<file path="src/rtl/mac_pkg.sv">
// mac_pkg
// Shared definitions for the result write-port arbiter: FSM state encoding,
// requester port indices and the default data width.
package mac_pkg;

    localparam int   MAC_DATA_W = 32;

    localparam logic PORT_CORE  = 1'b0;
    localparam logic PORT_MAC   = 1'b1;

    typedef enum logic [1:0] {
        IDLE   = 2'd0,
        GRANT0 = 2'd1,
        GRANT1 = 2'd2
    } state_e;

endpackage

</file>
<file path="src/rtl/mac_port_arbiter_mux.sv">
// MUX_2_by_1
// Plain 2:1 data mux, shared by the write-port arbiter.
// Ports:
//   s  - select; 0 passes a, 1 passes b
//   a  - input 0
//   b  - input 1
//   y  - selected data
module MUX_2_by_1 #(
    parameter int W = 32
) (
    input  logic         s,
    input  logic [W-1:0] a,
    input  logic [W-1:0] b,
    output logic [W-1:0] y
);

    assign y = s ? b : a;

endmodule

</file>
<file path="src/rtl/mac_port_arbiter.sv">
// mac_port_arbiter
// Round-robin arbiter sharing one result write port between the core
// writeback (port 0) and the matrix MAC unit (port 1). Bursts end on `last`
// or are cut after MAX_HOLD beats when the other side is waiting. Accepted
// beats are registered into a one-entry output stage.
// Ports:
//   clk, rst                      - clock, async active-high reset
//   reqK_valid/data/last/ready    - requester K beat handshake (K = 0, 1)
//   out_valid/data/src/last       - registered output beat
//   out_ready                     - downstream accepts output beat
//   sel                           - data mux select (1 only in GRANT1)
//   busy                          - FSM not in IDLE
//
// state  | meaning
// IDLE   | no grant; arbitrating among valid requesters
// GRANT0 | port 0 (core) owns the write port
// GRANT1 | port 1 (MAC) owns the write port
module mac_port_arbiter
    import mac_pkg::*;
#(
    parameter int DATA_W   = MAC_DATA_W,
    parameter int MAX_HOLD = 8
) (
    input  logic              clk,
    input  logic              rst,
    input  logic              req0_valid,
    input  logic [DATA_W-1:0] req0_data,
    input  logic              req0_last,
    output logic              req0_ready,
    input  logic              req1_valid,
    input  logic [DATA_W-1:0] req1_data,
    input  logic              req1_last,
    output logic              req1_ready,
    output logic              out_valid,
    output logic [DATA_W-1:0] out_data,
    output logic              out_src,
    output logic              out_last,
    input  logic              out_ready,
    output logic              sel,
    output logic              busy
);

    localparam int             CW       = $clog2(MAX_HOLD + 1);
    localparam logic [CW-1:0]  HOLD_LIM = CW'(MAX_HOLD);

    state_e              state_q, state_d;
    logic                ptr_q, ptr_d;
    logic [CW-1:0]       cnt_q, cnt_d;
    logic [CW-1:0]       cnt_inc;
    logic                out_valid_q, out_valid_d;
    logic [DATA_W-1:0]   out_data_q, out_data_d;
    logic                out_src_q, out_src_d;
    logic                out_last_q, out_last_d;

    logic                stall;
    logic                accept;
    logic                grant_port;
    logic                own_valid;
    logic                own_last;
    logic                other_valid;
    logic                release_grant;
    logic [DATA_W-1:0]   mux_data;

    MUX_2_by_1 #(.W(DATA_W)) u_data_mux (
        .s (sel),
        .a (req0_data),
        .b (req1_data),
        .y (mux_data)
    );

    assign sel        = (state_q == GRANT1);
    assign busy       = (state_q != IDLE);
    assign stall      = out_valid_q && !out_ready;
    assign req0_ready = (state_q == GRANT0) && !stall;
    assign req1_ready = (state_q == GRANT1) && !stall;
    assign accept     = (req0_valid && req0_ready) || (req1_valid && req1_ready);

    // Granted side's view of the request lines; only meaningful in GRANTx.
    assign grant_port  = (state_q == GRANT1) ? PORT_MAC : PORT_CORE;
    assign own_valid   = grant_port ? req1_valid : req0_valid;
    assign own_last    = grant_port ? req1_last  : req0_last;
    assign other_valid = grant_port ? req0_valid : req1_valid;
    assign cnt_inc     = cnt_q + 1'b1;

    always_comb begin
        state_d       = state_q;
        ptr_d         = ptr_q;
        cnt_d         = cnt_q;
        release_grant = 1'b0;
        case (state_q)
            IDLE: begin
                if (req0_valid && req1_valid) begin
                    state_d = ptr_q ? GRANT1 : GRANT0;
                end else if (req0_valid) begin
                    state_d = GRANT0;
                end else if (req1_valid) begin
                    state_d = GRANT1;
                end
            end
            GRANT0, GRANT1: begin
                if (!stall) begin
                    if (own_valid) begin
                        if (own_last || ((cnt_inc == HOLD_LIM) && other_valid)) begin
                            release_grant = 1'b1;
                        end else if (cnt_inc == HOLD_LIM) begin
                            // Nobody waiting: wrap the count and keep the grant.
                            cnt_d = '0;
                        end else begin
                            cnt_d = cnt_inc;
                        end
                    end else begin
                        // Requester went quiet: treat it as end of burst.
                        release_grant = 1'b1;
                    end
                    if (release_grant) begin
                        ptr_d = ~grant_port;
                        cnt_d = '0;
                        // Updated pointer favours the other side, so check it first.
                        if (other_valid) begin
                            state_d = grant_port ? GRANT0 : GRANT1;
                        end else if (own_valid) begin
                            state_d = state_q;
                        end else begin
                            state_d = IDLE;
                        end
                    end
                end
            end
            default: state_d = IDLE;
        endcase
    end

    always_comb begin
        out_valid_d = out_valid_q;
        out_data_d  = out_data_q;
        out_src_d   = out_src_q;
        out_last_d  = out_last_q;
        if (accept) begin
            out_valid_d = 1'b1;
            out_data_d  = mux_data;
            out_src_d   = grant_port;
            out_last_d  = own_last;
        end else if (out_ready) begin
            out_valid_d = 1'b0;
        end
    end

    always_ff @(posedge clk or posedge rst) begin
        if (rst) begin
            state_q     <= IDLE;
            ptr_q       <= PORT_CORE;
            cnt_q       <= '0;
            out_valid_q <= 1'b0;
            out_data_q  <= '0;
            out_src_q   <= 1'b0;
            out_last_q  <= 1'b0;
        end else begin
            state_q     <= state_d;
            ptr_q       <= ptr_d;
            cnt_q       <= cnt_d;
            out_valid_q <= out_valid_d;
            out_data_q  <= out_data_d;
            out_src_q   <= out_src_d;
            out_last_q  <= out_last_d;
        end
    end

    assign out_valid = out_valid_q;
    assign out_data  = out_data_q;
    assign out_src   = out_src_q;
    assign out_last  = out_last_q;

endmodule
</file>
<file path="config.mk">
export PLATFORM = ihp-sg13g2
export DESIGN_NAME = mac_port_arbiter
export DESIGN_NICKNAME = d
export VERILOG_FILES = /design/src/rtl/mac_pkg.sv /design/src/rtl/mac_port_arbiter_mux.sv /design/src/rtl/mac_port_arbiter.sv
export SDC_FILE = /design/constraint.sdc
export NUM_CORES = 1
export LEC_CHECK = 0
export BUFFER_PORTS_ARGS = -buffer_cell sg13g2_buf_2
export CAP_MARGIN = 25
export CORE_ASPECT_RATIO = 1.2
export CORE_MARGIN = 20
export CORE_UTILIZATION = 30
export CTS_CLUSTER_SIZE = 7
export DETAILED_ROUTE_END_ITERATION = 8
export PLACE_DENSITY = 0.61
export SYNTH_ARGS = -nofsm -noshare
export SYNTH_HDL_FRONTEND = slang
export SYNTH_HIERARCHICAL = 1
export SYNTH_SLANG_ARGS = --single-unit
</file>
<file path="constraint.sdc">
create_clock -name clk -period 2.4 [get_ports clk]
set_input_delay 0.48 -clock clk [delete_from_list [all_inputs] [get_ports clk]]
set_output_delay 0.48 -clock clk [all_outputs]
set_load 0.1 [all_outputs]
</file>
==> reports/summary.txt, run 1 <==
Hold crit path type: flip-flop to flip-flop
Status: finished, final reports clean
Register area share after synthesis: 0.499
Syn_area_per_cell: 23.2 um^2
Period minus WS final: 1.58 ns
Fillers: 859
WHS Endpoint: cnt_q[3]
Flops & latches, synth: 42
Half-perimeter wire length after placement: 7220 um
# Taps: 0
Cell Rows: 33
Die area: 24800 um^2
DRT iter0 DRCs: 52
Post_cts resized: 0
GRT Residual Overflow: 0
Die width: 147 um
Fmax achieved: 0.632 GHz
Initial Utilization: 0.310
Fraction of layout cells with a size suffix above 1: 0.388
Register-to-Register Setup Slack: 0.82 ns
RD Place Congestion: 0.563
Slew Viols, Final: 0
Max-Cap Viols: 0
Mapped Nets: 249
Final net count: 379
Slew @ Worst Pin: 0.333 ns
PwrDens: 794 nW/um^2
Crit path max fanout: 8
Worst EP arrival: 1.69 ns
FF-to-FF path depth: 7
H-tree depth: 3
Clock transition at the registers of the reported paths: 0.05 ns
P&R area growth vs syn: 24.2%
CP endpoint kind: flip-flop
Worst VDD drop: 4700 uV
DR pass1 iterations: 4
Pwr Total: 4060 uW
PortBufs: 109
Via count: 1602
Worst relative slew slack: 0.867
Final setup TNS: 0 ns
Final Cycle Share: 0.659
Clock latency at the later pin of the worst-skew pair: 0.23 ns
RSZ-0062 raised after global routing: false
# IOs: 110
Initial antenna violation count: 0
Synth top area cells: dfrbpq_1 50%, mux2_1 30%, buf_16 4.4%
Hold_buf cts: 0
Final wirelength: 8630 um
Global-route wire length before repair: 12300 um
Clock Path Buffers: 2
Placed Area: 4960 um^2
Syn. warnings: 4
Core area: 13300 um^2
Min-delay src: cnt_q[3]
Cell count after synthesis: 178
Leak pwr: 0.537 uW
WP data required: 2.51 ns
DR vias/cell: 5.13
Cell Area, Synth: 4120 um^2
Synth cell types: 22
Top-area cell type share of the netlist area: 0.499
Post-route antenna net violation count: 0
Ys flop type: dfrbpq_1
CTS sink count: 42
Gr usage total: 0.0470
Final setup vio count: 0
Setup CP Type: flip-flop to flip-flop
Largest net degree at the start of global routing: 9
R2r startpoint: state_q[1]
Die height: 168 um
Worst flop-to-flop path endpoint: out_data[12]
Max-fanout violation count: 0
Post-CTS setup buffer count: 0
Antenna Cells: 0
Number of global-route vias before repair: 1793
Final Hold Vio Count: 0
Total CTS buffers: 9
CTS tree: done
Hold Path Depth: 1
Residual DRC: 0
Final instance area: 5120 um^2
Area leader, netlist: dfrbpq_1
Root Driver: buf_4
DR WL/cell: 27.7 um
Clock skew: 0.00537 ns
Startpoint Class: flip-flop
routing by layer:
layer | part of all wire | wire, um | vias up | global-route usage
Metal1 | - | - | 923 | -
Metal2 | 0.58 | 4980 | 675 | 0.118
Metal3 | 0.42 | 3640 | 4 | 0.0747
Metal4 | 0.00093 | 8 | 0 | 0
Metal5 | 0 | 0 | - | 0
flip-flops by register name, summed over array words and instances (netlist names):
name       count
out_data      32
cnt_q          4
state_q        2
out_last       1
out_src        1
out_valid      1
ptr_q          1
per-stage QoR:
stage	std cells	hold WS, ns	setup slack, ns	util
2_1_floorplan	178	0.266	0.956	-
3_3_place_gp	297	0.280	0.707	0.373
3_5_place_dp	297	0.284	0.689	0.373
4_1_cts	312	0.298	0.758	0.385
5_1_grt	312	0.311	0.651	0.385
6_report	312	0.294	0.818	0.385
how the worst max path moves through the flow:
stage,from,to,slack [ns],cells after the start
2_1_floorplan,out_valid,req0_ready,0.96,2
3_3_place_gp,req1_valid,out_data[12],0.71,7
3_5_place_dp,req1_valid,out_data[19],0.69,7
4_1_cts,state_q[1],out_data[12],0.76,7
5_1_grt,state_q[1],out_data[12],0.65,7
6_report,state_q[1],out_data[12],0.82,7
final cells by class:
| cell class | count | area (um^2) | share of cell area |
|---|---|---|---|
| clock buffers | 9 | 131 | 0.0255 |
| clock inverters | 6 | 32.7 | 0.00638 |
| inverters | 6 | 32.7 | 0.00638 |
| multi-input cells | 120 | 1730 | 0.338 |
| flip-flops and latches | 42 | 2060 | 0.402 |
| repair buffers | 129 | 1130 | 0.221 |
cell usage in the layout, fill, tap and decap left out:
cell	n
nor2_1	6
or2_1	3
nand2_1	5
a22oi_1	2
mux2_1	69
and2_1	3
a21oi_1	5
dfrbpq_1	42
buf_4	9
nor2b_1	7
nand3_1	2
a221oi_1	1
nand2b_1	5
nor2b_2	1
o21ai_1	7
a21o_1	1
nor3_1	1
buf_1	20
inv_1	12
mux2_2	2
buf_2	109
synthesized netlist by cell type, types with 2 or more instances:
master / count
inv_1: 6
buf_16: 4
nor2b_1: 7
dfrbpq_1: 42
nor2_1: 6
a21oi_1: 5
and2_1: 3
nand2b_1: 5
mux2_2: 2
buf_8: 4
o21ai_1: 7
mux2_1: 69
or2_1: 3
a22oi_1: 2
nand3_1: 2
nand2_1: 5
worst max-delay path: stages, from the launching register on:
cell	delay, ns
dfrbpq_1	0.22
nor2b_2	0.15
buf_1	0.19
a22oi_1	0.14
nor2_1	0.10
buf_1	0.21
buf_1	0.26
mux2_1	0.22
report_power, final:
part	switching (uW)	total [uW]	internal, uW
registers	124	1550	1430
clock network	156	301	145
logic	1520	2210	697
total	1800	4060	2270
cell families (layout without fill, tap and decap cells):
kind of cell	count (synthesis)	count (layout)	share of synthesized area
buffers and inverters	16	150	0.0805
AO/OA/AOI/OAI	16	16	0.0383
multiplexers	71	71	0.313
AND/OR/NAND/NOR	33	33	0.0687
flip-flops	42	42	0.499
Note: power is estimated with default switching activity, not from simulation.
==> run 2: changes to the inputs <==
- ABC_AREA: default -> 1
- PLACE_DENSITY: 0.61 -> 0.62
- clock period: 2.4 -> 1.4 ns (I/O delays scaled with it)
==> run 2 against run 1 <==
  * Die area is 6.3% higher
  * Via count is 21% higher
  * Total power is 75% higher
  * Largest cell class unchanged
  * Largest power group unchanged
==> reports/summary.txt, run 2 <==
Ys flop type: dfrbpq_1
Antenna Cells: 0
Final net count: 451
# Taps: 0
CTS sink count: 42
Final Hold Vio Count: 0
Max reg flops: 32
Fraction of layout cells with a size suffix above 1: 0.526
WP data required: 1.12 ns
Status: finished, final reports clean
CP endpoint kind: primary output
Initial Utilization: 0.314
Min-delay src: out_ready
Mapped Nets: 322
Post-CTS setup buffer count: 0
Syn. warnings: 4
Syn_area_per_cell: 17.8 um^2
Register area share after synthesis: 0.460
Area leader, netlist: dfrbpq_1
GRT Residual Overflow: 0
R2r startpoint: state_q[1]
Commonest non-fill, non-tap cell in the layout: buf_2
Residual DRC: 0
Clock latency at the later pin of the worst-skew pair: 0.23 ns
Initial antenna violation count: 0
Most frequent cells in the layout: 114 x buf_2, 65 x nand2_2, 54 x nand2_1
Hold_buf cts: 0
Fillers: 913
DR WL/cell: 25.2 um
Synth cell types: 19
PortBufs: 109
Startpoint Class: flip-flop
Final setup vio count: 0
Cell count after synthesis: 251
Max-Cap Viols: 0
Count leader, synth: nand2_2
Final wirelength: 9660 um
Period minus WS final: 1.34 ns
Cell Rows: 34
Total CTS buffers: 9
Core Util, Final: 0.387
Final Cycle Share: 0.954
Root Driver: buf_4
Slew @ Worst Pin: 0.233 ns
CP startpoint: state_q[1]
CTS tree: done
Die height: 174 um
Leak pwr: 0.580 uW
Half-perimeter wire length after placement: 8270 um
Setup WS pre-CTS: 0.166 ns
Worst VDD drop: 21000 uV
Top-area cell type share of the netlist area: 0.460
Gr usage total: 0.0509
PwrDens: 1290 nW/um^2
Max-fanout violation count: 0
Clock transition at the registers of the reported paths: 0.04 ns
# IOs: 110
Crit path max fanout: 8
Via count: 1937
Number of global-route vias before repair: 2149
Worst EP arrival: 1.06 ns
Hold crit path type: primary input to flip-flop
Core area: 14300 um^2
Clock skew: 0.00237 ns
Worst relative slew slack: 0.907
Clock Path Buffers: 2
Slew Viols, Final: 0
Setup ws final: 0.0640 ns
Global-route wire length before repair: 14500 um
Die area: 26300 um^2
RD Place Congestion: 0.552
Largest net degree at the start of global routing: 9
P&R area growth vs syn: 23.5%
Die width: 151 um
Fmax achieved: 0.749 GHz
Flops & latches, synth: 42
Top cells by count, synth: 64 x nand2_2, 55 x nand2_1, 42 x dfrbpq_1, 32 x mux2_1, 13 x nor2_1
DR pass1 iterations: 4
H-tree depth: 3
Post-route antenna net violation count: 0
Post_cts resized: 0
Cell Area, Synth: 4470 um^2
DRT iter0 DRCs: 93
Final setup TNS: 0 ns
Setup CP Type: flip-flop to primary output
Synth top area cells: dfrbpq_1 46%, nand2_2 16%, mux2_1 13%
DR vias/cell: 5.04
RSZ-0062 raised after global routing: false
## run 2: final timing paths
path	endpoint	slack [ns]	depth (start not counted)
max in group asynchronous	out_data[5]	0.72	4
worst min-delay path	out_valid	0.28	4
worst max-delay path	sel	0.06	4
min in group asynchronous	out_data[19]	0.38	2
worst max register to register	out_data[18]	0.17	8
worst min register to register	cnt_q[3]	0.29	1
## run 2: cells by family (layout without fill, tap and decap cells)
family / count (synthesis) / after routing / synth area share
AND/OR/NAND/NOR: 146 / 146 / 0.296
buffers and inverters: 22 / 155 / 0.0946
flip-flops: 42 / 42 / 0.460
multiplexers: 32 / 32 / 0.130
AO/OA/AOI/OAI: 9 / 9 / 0.0191
## run 2: final cells by class
| type | count | area, um^2 | area share |
|---|---|---|---|
| flip-flops and latches | 42 | 2060 | 0.373 |
| multi-input cells | 187 | 2000 | 0.362 |
| repair buffers | 128 | 1200 | 0.217 |
| clock buffers | 9 | 131 | 0.0237 |
| inverters | 12 | 99.8 | 0.0181 |
| clock inverters | 6 | 32.7 | 0.00592 |
## run 2: metrics by stage
stage               hold WS (ns)  power (uW)  instances  instance area, um^2
global placement           0.273        6640        369                 5360
global route               0.291        7470        384                 5520
finish                     0.285        7130        384                 5520
floorplan                  0.258        6100        251                 4480
detailed placement         0.274        6680        369                 5360
CTS                        0.273        7210        384                 5520
## run 2: report_power, final
group / switching (uW) / internal [uW]
clock: 277 / 249
sequential: 189 / 2440
combinational: 2860 / 1120
total: 3330 / 3810
## run 2: per-layer routing
metal | GRT usage | wire length [um] | share of wire
Metal2 | 0.126 | 5240 | 0.54
Metal3 | 0.0826 | 4360 | 0.45
Metal4 | 0 | 57 | 0.0059
Metal5 | 0 | 0 | 0
## run 2: worst max-delay path, cell delays in order (launching register included)
cell and delay [ns]:
dfrbpq_1 0.23, inv_2 0.07, nor2_2 0.15, buf_8 0.15, buf_2 0.23
==> run 3: changes to the inputs <==
- CORE_ASPECT_RATIO: 1.2 -> 1.5
- PLACE_DENSITY: 0.62 -> 0.6
- SETUP_SLACK_MARGIN: default -> 0.5
- clock period: 1.4 -> 1.5 ns (I/O delays scaled with it)
==> run 3 against run 2 <==
  * Core utilization rose by 5.3 points
  * Total power up 6.6%
  * Clock power up 43%
  * Worst hold slack worse by 0.0098 ns
  * Register-to-register slack gained 0.27 ns
  * Cell count rose by 8.3%
  * Largest power group unchanged
  * Highest routed layer unchanged
==> reports/summary.txt, run 3 (synthesis gave the netlist of run 2 again) <==
Cell Rows: 38
DR pass1 iterations: 4
Total CTS buffers: 9
DRT iter0 DRCs: 81
Worst VDD drop: 15800 uV
Initial Utilization: 0.313
Antenna Cells: 0
DR WL/cell: 25.9 um
RD Place Congestion: 0.552
Worst EP arrival: 1.11 ns
Via count: 2090
# IOs: 110
Final Hold Vio Count: 0
Slew Viols, Final: 0
Final wirelength: 10800 um
Hold Path Depth: 1
PwrDens: 1210 nW/um^2
Die area: 26500 um^2
Max-fanout violation count: 0
Final Cycle Share: 0.709
Core area: 14300 um^2
Min Hold Slack: 0.275 ns
Slew @ Worst Pin: 0.221 ns
Status: finished, final reports clean
P&R area growth vs syn: 40.4%
Most frequent cells in the layout: 114 x buf_2, 80 x nand2_2, 39 x nand2_1, 39 x dfrbpq_1, 32 x mux2_1
Max-Cap Viols: 0
Leak pwr: 0.548 uW
Number of global-route vias before repair: 2258
Die width: 140 um
Residual DRC: 0
Fillers: 892
Final setup vio count: 0
CTS tree: done
Hold crit path type: flip-flop to flip-flop
Global-route wire length before repair: 15900 um
Setup CP Type: flip-flop to flip-flop
Root Driver: buf_8
Worst relative slew slack: 0.912
Period minus WS final: 1.06 ns
Clock latency at the later pin of the worst-skew pair: 0.17 ns
CP endpoint kind: flip-flop
DR vias/cell: 5.02
RSZ-0062 raised after global routing: true
Hold_buf cts: 0
Final net count: 483
Clock skew: 0.00229 ns
WP data required: 1.55 ns
Clock transition at the registers of the reported paths: 0.03 ns
Fmax achieved: 0.941 GHz
Largest net degree at the start of global routing: 9
Startpoint Class: flip-flop
Fraction of layout cells with a size suffix above 1: 0.589
PortBufs: 109
Commonest non-fill, non-tap cell in the layout: buf_2
H-tree depth: 3
Gr usage total: 0.0553
Initial antenna violation count: 0
# Taps: 0
CTS sink count: 42
FF-to-FF path depth: 9
Max reg flops: 32
Final setup TNS: 0 ns
Post-route antenna net violation count: 0
GRT Residual Overflow: 0
Crit path max fanout: 7
Pwr Total: 7600 uW
Half-perimeter wire length after placement: 8410 um
Die height: 190 um
Clock Path Buffers: 2
[run 3: changes by cell type in the layout (fill, tap and decap cells not counted), sizes merged]
cell	before	now
buf	137	169
[run 3: cell type report]
class                      instances  area (um^2)  area share
inverter                          12          122      0.0194
clock buffer                       9          212      0.0338
multi-input combinational        187         2090       0.332
clock inverter                     6         32.7     0.00520
timing repair buffer             160         1760       0.281
sequential                        42         2060       0.329
[run 3: per-stage QoR]
step | instance area (um^2) | instances | util | setup WS (ns)
after CTS | 6020 | 405 | 0.422 | 0.490
after floorplan | 4520 | 251 | - | 0.0658
after global routing | 6280 | 416 | 0.440 | 0.386
after global placement | 5350 | 372 | 0.375 | 0.239
after detailed placement | 5350 | 372 | 0.375 | 0.237
final | 6280 | 416 | 0.440 | 0.437
[run 3: layer usage]
metal / wire, um / global-route usage / part of all wire / vias up
Metal1: - / - / - / 1160
Metal2: 6010 / 0.142 / 0.56 / 900
Metal3: 4570 / 0.0858 / 0.42 / 30
Metal4: 196 / 0 / 0.018 / 0
Metal5: 0 / 0 / 0 / -
[run 3: what timing repair did]
| item | CTS | global route |
|---|---|---|
| endpoints found under the setup margin | 43 | 45 |
| setup buffers | 18 | 11 |
| pin swaps | 7 | 4 |
| gates resized for setup | 39 | 30 |
| hold endpoints to repair | 0 | 0 |
[run 3: critical path, cell delays in order (launching register included)]
cell and delay (ns):
dfrbpq_2 0.21, inv_4 0.04, nor2_2 0.10, buf_2 0.11, buf_8 0.09, inv_16 0.03, buf_2 0.13, nand2_2 0.06
nand2_2 0.05, mux2_1 0.11
[run 3: path summary, 6_finish.rpt]
| check | slack [ns] | end | start |
|---|---|---|---|
| min in group asynchronous | 0.42 | out_data[21] | rst |
| worst max register to register | 0.44 | out_data[9] | state_q[1] |
| worst min-delay path | 0.28 | cnt_q[3] | cnt_q[3] |
| worst max-delay path | 0.44 | out_data[9] | state_q[1] |
| max in group asynchronous | 0.72 | out_data[17] | rst |
| worst min register to register | 0.28 | cnt_q[3] | cnt_q[3] |
[run 3: power by group]
group / total [uW] / switching, uW / internal [uW]
logic: 4360 / 2830 / 1530
clock network: 750 / 296 / 453
registers: 2490 / 201 / 2290
